### src/rtl/sd_spi_master.sv
// SPI mode-0 master for SD card byte transfers, MSB first, with a one-deep
// pending request so back-to-back bytes run without an idle gap.
module sd_spi_master #(
  parameter int CLK_DIV = 2
) (
  input  logic       fclk,
  input  logic       rst,
  input  logic       sd_start,
  input  logic [7:0] sd_datain,
  output logic [7:0] sd_dataout,
  output logic       sd_busy,
  output logic       sd_done,
  output logic       sdclk,
  output logic       sddo,
  input  logic       sddi
);

  localparam int DW = (CLK_DIV > 1) ? $clog2(CLK_DIV) : 1;
  localparam logic [DW-1:0] DIV_TC = DW'(CLK_DIV - 1);

  typedef enum logic {IDLE, XFER} state_t;

  state_t      state, state_nx;
  logic          pending, pending_nx;
  logic [7:0]    pend_data, pend_data_nx;
  logic [7:0]    tx_shift, tx_shift_nx;
  logic [7:0]    rx_shift, rx_shift_nx;
  logic [DW-1:0] div, div_nx;
  logic [3:0]    cnt, cnt_nx;
  logic          sdclk_nx, sddo_nx, sd_done_nx;
  logic [7:0]    sd_dataout_nx;
  logic          div_tc, last;
  logic [7:0]    next_byte;

  assign div_tc  = (div == DIV_TC);
  assign last    = div_tc && (cnt == 4'd15);
  assign sd_busy = (state == XFER) | pending;

  always_comb begin
    state_nx      = state;
    pending_nx    = pending;
    pend_data_nx  = pend_data;
    tx_shift_nx   = tx_shift;
    rx_shift_nx   = rx_shift;
    div_nx        = div;
    cnt_nx        = cnt;
    sdclk_nx      = sdclk;
    sddo_nx       = sddo;
    sd_dataout_nx = sd_dataout;
    sd_done_nx    = 1'b0;
    next_byte     = sd_start ? sd_datain : pend_data;

    case (state)
      IDLE: begin
        sdclk_nx = 1'b0;
        if (sd_start) begin
          tx_shift_nx = sd_datain;
          sddo_nx     = sd_datain[7];
          div_nx      = '0;
          cnt_nx      = 4'd0;
          state_nx    = XFER;
        end
      end
      XFER: begin
        // a start landing on the final edge is consumed directly below
        if (sd_start && !last) begin
          pending_nx   = 1'b1;
          pend_data_nx = sd_datain;
        end
        if (!div_tc) begin
          div_nx = div + DW'(1);
        end else begin
          div_nx   = '0;
          sdclk_nx = ~sdclk;
          cnt_nx   = cnt + 4'd1;
          if (!cnt[0]) begin
            rx_shift_nx = {rx_shift[6:0], sddi};
          end else if (!last) begin
            tx_shift_nx = {tx_shift[6:0], 1'b0};
            sddo_nx     = tx_shift[6];
          end else begin
            sd_dataout_nx = rx_shift;
            sd_done_nx    = 1'b1;
            cnt_nx        = 4'd0;
            if (sd_start || pending) begin
              tx_shift_nx = next_byte;
              sddo_nx     = next_byte[7];
              pending_nx  = 1'b0;
            end else begin
              state_nx = IDLE;
            end
          end
        end
      end
      default: state_nx = IDLE;
    endcase
  end

  always_ff @(posedge fclk) begin
    if (rst) begin
      state      <= IDLE;
      pending    <= 1'b0;
      pend_data  <= 8'h00;
      tx_shift   <= 8'h00;
      rx_shift   <= 8'h00;
      div        <= '0;
      cnt        <= 4'd0;
      sdclk      <= 1'b0;
      sddo       <= 1'b1;
      sd_dataout <= 8'hFF;
      sd_done    <= 1'b0;
    end else begin
      state      <= state_nx;
      pending    <= pending_nx;
      pend_data  <= pend_data_nx;
      tx_shift   <= tx_shift_nx;
      rx_shift   <= rx_shift_nx;
      div        <= div_nx;
      cnt        <= cnt_nx;
      sdclk      <= sdclk_nx;
      sddo       <= sddo_nx;
      sd_dataout <= sd_dataout_nx;
      sd_done    <= sd_done_nx;
    end
  end

endmodule

### config.mk
export PLATFORM = asap7
export DESIGN_NAME = sd_spi_master
export DESIGN_NICKNAME = d
export VERILOG_FILES = /design/src/rtl/sd_spi_master.sv
export SDC_FILE = /design/constraint.sdc
export NUM_CORES = 1
export LEC_CHECK = 0
export BUFFER_PORTS_ARGS = -buffer_cell BUFx4_ASAP7_75t_R
export CAP_MARGIN = 10
export CELL_PAD_IN_SITES_DETAIL_PLACEMENT = 0
export CELL_PAD_IN_SITES_GLOBAL_PLACEMENT = 1
export CORE_UTILIZATION = 46
export CORNER = WC
export DETAILED_ROUTE_END_ITERATION = 16
export PLACE_DENSITY_LB_ADDON = 0.1
export SYNTH_ARGS = -nofsm -noshare
export SYNTH_HDL_FRONTEND = slang
export SYNTH_SLANG_ARGS = --single-unit
### constraint.sdc
# times in ps, capacitances in fF
create_clock -name fclk -period 465 [get_ports fclk]
set_clock_uncertainty 15 [all_clocks]
set_input_delay 23.25 -clock fclk [delete_from_list [all_inputs] [get_ports fclk]]
set_output_delay 23.25 -clock fclk [all_outputs]
set_load 0.5 [all_outputs]
Word level (Yosys, flattened, before mapping)
Cells that the tools add are included.
W data, S select, Z words.
{"block": "totals", "ff_bits": 41, "out_inout_bits": 12, "inputBits": 12, "elab_cells": 68}
{"block": "classes", "bitwise": 5, "n_reduce_logical": 10, "mux": 35, "n_addsub": 2, "n_eq_ne": 5}
{"cell": "$mux W7", "count": 5}
{"cell": "$mux W1", "count": 19}
{"cell": "$mux W4", "count": 4}
{"cell": "$pmux W7 S2", "count": 1}
{"cell": "$mux W8", "count": 1}
{"cell": "$pmux W1 S2", "count": 4}
{"cell": "$pmux W4 S2", "count": 1}
{"cell": "$reduce_and A4 Y1", "count": 2}
{"cell": "$add A4 B1 Y4 const B", "count": 1}
{"cell": "$eq A4 B4 Y1 const B", "count": 1}
{"cell": "$ne A2 B1 Y1 const B", "count": 2}
{"cell": "$not A1 Y1", "count": 4}
{"cell": "$reduce_and A2 Y1", "count": 2}
{"cell": "$reduce_or A4 Y1", "count": 1}
{"cell": "$ne A3 B2 Y1 const B", "count": 1}
{"cell": "$reduce_and A3 Y1", "count": 1}
{"cell": "$logic_and A1 B1 Y1", "count": 2}
{"cell": "$ne A2 B2 Y1 const B", "count": 1}
{"cell": "$add A1 B1 Y1 const B", "count": 1}
{"cell": "$logic_not A1 Y1", "count": 1}
{"cell": "$logic_or A1 B1 Y1", "count": 1}
{"cell": "$or A1 B1 Y1", "count": 1}

Longest topological paths before layout
Gate-level depths: netlist of the first run.
{"block": "depth", "depth_word": 9, "depth_mapped": 8, "depth_no_buf": 4}

Worst setup path before layout of the first run
No wires, ideal clock.
{"block": "synth_path", "path_type": "reg2reg", "startpoint": "register cnt[1]", "endpoint": "register tx_shift[1]", "slack_ps": 29.3, "stages_incl_launch_ff": 7, "path_buffers": 2, "required_time_ps": 422.4, "arrival_time_ps": 393.2, "period_less_slack_ps": 435.7, "cell_sequence": "DFFHQNx1 -> OR3x1 -> OR5x2 -> BUFx2 -> OAI22x1 -> OA211x2 -> BUFx2"}
{"block": "synth_via", "elab_chain_len": 6, "elab_cells_between_ends": 8, "cone_classes": "eq/ne (2); mux (4); reduce/logical (2)"}
{"item": "from (decl)", "line_no": "29", "text": "logic [3:0] cnt, cnt_nx;"}
{"item": "from (signal assigned)", "line_no": "119", "text": "cnt <= cnt_nx;"}
{"item": "$eq A4 B4 Y1 (*)", "line_no": "36", "text": "assign last = div_tc && (cnt == 4'd15);"}
{"item": "$logic_and A1 B1 Y1 (*)", "line_no": "36"}
{"item": "$mux W7", "line_no": "78", "text": "end else if (!last) begin"}
{"item": "$mux W7", "line_no": "76", "text": "if (!cnt[0]) begin"}
{"item": "$mux W7", "line_no": "70", "text": "if (!div_tc) begin"}
{"item": "$pmux W7 S2", "line_no": "53", "text": "case (state)"}
{"item": "to (signal assigned)", "line_no": "116", "text": "tx_shift <= tx_shift_nx;"}
{"item": "to (decl)", "line_no": "26", "text": "logic [7:0] tx_shift, tx_shift_nx;"}
Every way passes the cells marked *; elsewhere a longest branch is shown, timed or not. The select of a mux whose other input is x is not followed.
A chain may end at the register's enable or synchronous reset.

Worst setup path after layout of the first run
{"block": "layout_path", "startpoint": "register cnt[2]", "endpoint": "register tx_shift[5]"}
The elaborated chain is that of the path after synthesis.

==> results.cfg, run 1 <==
[yosys]
synthAdderAreaFrac_pct = 0
synth_comb_area_leader = compound AO/OA/AOI/OAI gates
synth_compound_area_share_pct = 21.9
postSynthCellCount = 236
synthArstFlopShare_pct = 0
synth-main-ff-cell = DFFHQNx1
yosysWarningCount = 1
synth_xor_area_share_pct = 2.66
ys_types = 29
syn_area_um2 = 30.2
synth.net_count = 248
synth_area_per_cell_um2 = 0.128
yosysSeqAreaShare_pct = 39.6
synth_simple_gate_area_share_pct = 21.0
ys_ff_latch = 41

[cells_and_area]
nets = 263
fin_area_um2 = 33.0
final_cells = 309
antenna_cells = 0
syn_to_final_growth_pct = 9.47
drive_above_1_share_pct = 38.6
layout_commonest_cell = DFFHQNx1
seqCellArea_um2 = 12.0
fillers = 327
final_cell_mix = DFFHQNx1 (41), NAND2x1 (40), INVx1 (26), BUFx2 (26), OA211x2 (25)
multi_input_area_um2 = 13.7

[critical_path]
crit_type = reg2reg
required_ps = 507
critPathLaunchType = flip-flop
path_max_fanout = 6
r2r_cells = 4
cp-end-kind = flip-flop
arrival_ps = 464

[sta]
grt_setup_unrepaired = no
worstMarginPinSlew_ps = 176
setup_tns_ps = 0
fmax_mhz = 2370
maxSlewViolCount = 0
whs_ps = 7.32
maxSlewHeadroom_pct = 45.0
period_minus_slack_ps = 422
setup_viol = 0
hold_viol_final = 0
finalCritPeriodShare_pct = 90.8

[floorplanning]
num_rows = 29
boundaryPins = 24
die_area_um2 = 102
die_h_um = 10.1
die_w_um = 10.1
coreArea_um2 = 63.0
initial_core_util_pct = 47.9

[power]
clkPwrFrac_pct = 25.5
internal_power_mw = 0.111
p_per_area_nw_per_um2 = 4530
p_sw_share_pct = 25.4
peakVddDrop_uv = 1140
sequentialPowerShare_pct = 59.6
p_sw_mw = 0.0380
power_frac_comb_pct = 14.9
power.leakage_nw = 395
power.total_mw = 0.150

[clocking]
cts.sink_count = 41
cts_tree = done
htreeDepth = 2
cts.clk_slew.worst_paths_ps = 58
cts_setup_buffers = 0
cts_resized = 0
clock-root-buffer = BUFx2
cts_buffers = 5
ctsLongestPathBuffers = 2
clk_latency_ps = 80

[global_route]
first_global_vias = 1841
grt_max_degree = 17
track_usage_pct = 6.23
grt-ovfl-total = 0
grt_pass1_wl_um = 813

[route]
vias = 1897
m2_length_um = 204
wl_um = 476
wl_m4_um = 29
m3_length_um = 224
firstDrtPassIters = 3
post_drt_wl_per_cell_um = 1.54
drc_errors = 0
viasPerCell = 6.14
drt-initial-drc-count = 34
ant_nets = 0

[placement]
io_buffer_count = 23
placed_cell_area_um2 = 31.5
hpwlAfterDp_um = 336
place_inst = 288
gp_congestion = 0.551

[hold_path]
min_delay_path_depth = 3
hold_class = in2reg

[outcome]
status = completed

[run]
maxCapViolations = 0
## layout make-up
| cell class | count | area share [%] |
|---|---|---|
| multi-input combinational | 132 | 41.6 |
| timing repair buffer | 44 | 11.8 |
| clock buffer | 7 | 1.68 |
| sequential | 41 | 36.2 |
| inverter | 27 | 3.62 |
| tap | 58 | 5.12 |
## sequential cells by signal, summed over array words and instances, names as in the netlist
name        count
cnt             4
tx_shift        7
sd_done         1
pend_data       8
sd_dataout      8
pending         1
div             1
rx_shift        8
state           1
sddo            1
sdclk           1
## path summary, 6_finish.rpt
kind | start | to | slack (ps)
setup / recovery | cnt[2] | tx_shift[5] | 43
hold reg to reg | sddo | sddo | 84
hold / removal | sd_datain[6] | pend_data[6] | 7
setup reg to reg | cnt[2] | tx_shift[5] | 43
## synthesized netlist by cell type, types with 3 or more instances
cell type	count	area, um2
DFFHQNx1	41	12.0
NAND2x1	40	3.50
BUFx2	27	1.97
INVx1	26	1.14
OA211x2	25	2.92
AO21x1	18	1.57
OR3x1	8	0.700
AND2x2	6	0.525
OAI22x1	6	0.875
NOR2x1	5	0.437
BUFx6f	4	0.583
XNOR2x2	4	0.642
AOI21x1	3	0.350
OA21x2	3	0.306
## stage by stage
step | util, % | worst slack, ps
floorplan | - | 29.3
global placement | 49.9 | 61.1
detailed placement | 49.9 | 57.0
CTS | 52.3 | 45.0
global route | 52.4 | 33.8
finish | 52.4 | 42.9
## cells by family (layout without fill, tap and decap cells)
kind of cell / Yosys count / in the layout
xor+xnor: 5 / 5
compound gates: 59 / 59
flops: 41 / 41
buf+inv: 63 / 78
simple gates: 68 / 68
## power groups by stage
stage	logic, mW	registers [mW]	clock network, mW
2_1_floorplan	0.0208	0.0924	0
3_3_place_gp	0.0204	0.0928	0
3_5_place_dp	0.0207	0.0928	0
4_1_cts	0.0223	0.0893	0.0391
5_1_grt	0.0236	0.0896	0.0411
6_report	0.0223	0.0892	0.0382
## repair_timing
action,CTS,global route
endpoints found under the setup margin,0,0
hold buffers,13,1
endpoints found under the hold margin,23,1
## layer usage
metal | GRT usage [%] | up-vias | share of wire (%)
M7 | 0 | - | 0
M6 | 0 | 0 | 0
M5 | 2.45 | 0 | 3.6
M4 | 2.35 | 23 | 6.1
M3 | 11.8 | 63 | 47
M2 | 13.9 | 1023 | 43
M1 | - | 788 | -
## critical path, cell delays in order (launching register included)
cell	delay, ps
DFFHQNx1	118
OR3x1	72
OR5x2	117
OAI22x1	28
OA211x2	46
(Power assumes the default switching activity.)
==> run 2: changes to the inputs <==
Settings changed: GPL_ROUTABILITY_DRIVEN from default to 0, PLACE_DENSITY from default to 0.92, PLACE_DENSITY_LB_ADDON 0.1 to default.
Clock period 465 ps to 500 ps, I/O delays scaled along.
==> results.cfg, run 2 (synthesis results as in run 1) <==
[cells_and_area]
final_cell_mix = DFFHQNx1 (41), NAND2x1 (40), INVx1 (26)
nets = 260
top_regs = pend_data: 8 flops, rx_shift: 8 flops, sd_dataout: 8 flops
antenna_cells = 0
syn_to_final_growth_pct = 9.23
final_cells = 307
fillers = 318
drive_above_1_share_pct = 38.2
layout_commonest_cell = DFFHQNx1

[floorplanning]
die_h_um = 10.1
num_rows = 29
die_w_um = 10.1
initial_core_util_pct = 47.9
boundaryPins = 24
coreArea_um2 = 63.0
die_area_um2 = 102

[critical_path]
worstPathCellList = OR3x1 -> AO32x1 -> NAND2x1 -> OA211x2
path_max_fanout = 16
cp-end-kind = flip-flop
cp_slowest_cell = DFFHQNx1
crit_type = reg2reg
critPathLaunchType = flip-flop
arrival_ps = 490
cpPeakStageDelay_ps = 124
required_ps = 546

[global_route]
first_global_vias = 1787
grt_max_degree = 27
track_usage_pct = 5.56
grt-ovfl-total = 0
grt_pass1_wl_um = 743

[sta]
maxSlewViolCount = 0
hold_viol_final = 0
worstMarginPinSlew_ps = 218
period_minus_slack_ps = 444
grt_setup_unrepaired = no
maxSlewHeadroom_pct = 31.9
setup_viol = 0
fmax_mhz = 2250
setup_tns_ps = 0
finalCritPeriodShare_pct = 88.8

[power]
power.leakage_nw = 394
p_per_area_nw_per_um2 = 4380
peakVddDrop_uv = 1540
power.total_mw = 0.145

[route]
viasPerCell = 6.08
drc_errors = 0
vias = 1866
drt-initial-drc-count = 45
ant_nets = 0
firstDrtPassIters = 4
post_drt_wl_per_cell_um = 1.42
wl_um = 437

[clocking]
clk_latency_ps = 82
cts_tree = done
htreeDepth = 2
cts_buffers = 5
ctsLongestPathBuffers = 2
cts_hold_buf = 14
cts.sink_count = 41
cts_resized = 0
cts_setup_buffers = 0
clock-root-buffer = BUFx2
cts.clk_slew.worst_paths_ps = 64

[placement]
place_inst = 285
io_buffer_count = 23
hpwlAfterDp_um = 297

[hold_path]
hold_class = in2reg

[outcome]
status = completed

[run]
maxCapViolations = 0
-- run 2: area by class of cell --
class                   count  area [um2]  area share [%]
repair buffers             41        3.66            11.1
multi-input cells         132        13.7            41.7
inverters                  27        1.20            3.63
clock inverters             1       0.117           0.354
clock buffers               7       0.598            1.81
flip-flops and latches     41        12.0            36.3
well taps                  58        1.69            5.13
-- run 2: per-stage QoR --
stage | hold WS, ps | instance area [um2] | worst slack [ps] | utilization [%]
5_1_grt | 0.130 | 33.0 | 43.3 | 52.3
2_1_floorplan | 18.8 | 30.2 | 64.3 | -
3_3_place_gp | 60.2 | 31.2 | 73.7 | 49.6
6_report | 5.42 | 33.0 | 56.1 | 52.3
4_1_cts | 4.32 | 33.0 | 61.0 | 52.3
3_5_place_dp | 61.5 | 31.2 | 66.8 | 49.6
-- run 2: path summary, 6_finish.rpt --
| path | from | endpoint | slack (ps) | depth (start not counted) |
|---|---|---|---|---|
| setup / recovery | state | tx_shift[4] | 56 | 4 |
| hold / removal | sd_datain[4] | pend_data[4] | 5 | 3 |
| setup reg to reg | state | tx_shift[4] | 56 | 4 |
| hold reg to reg | sddo | sddo | 85 | 3 |
-- run 2: worst max-delay path, delay by kind of cell, from the launching register on --
kind,cells,cell delay (ps)
flops,1,124
compound gates,2,167
simple gates,2,114
-- run 2: power by group --
group	internal [mW]	switching, mW	total, mW	leakage [nW]
clock network	0.0150	0.0259	0.0409	10.6
logic	0.0110	0.00895	0.0202	268
registers	0.0802	0.00304	0.0834	116
-- run 2: per-layer routing --
layer  wire, um  share of wire (%)  GRT usage, %  vias to the layer above
M7            0                  0             0                        -
M2          190                 43          12.9                      994
M1            -                  -             -                      783
M6            0                  0             0                        0
M5           12                2.7          1.35                        0
M4           31                7.1          2.23                       15
M3          202                 46          10.7                       74
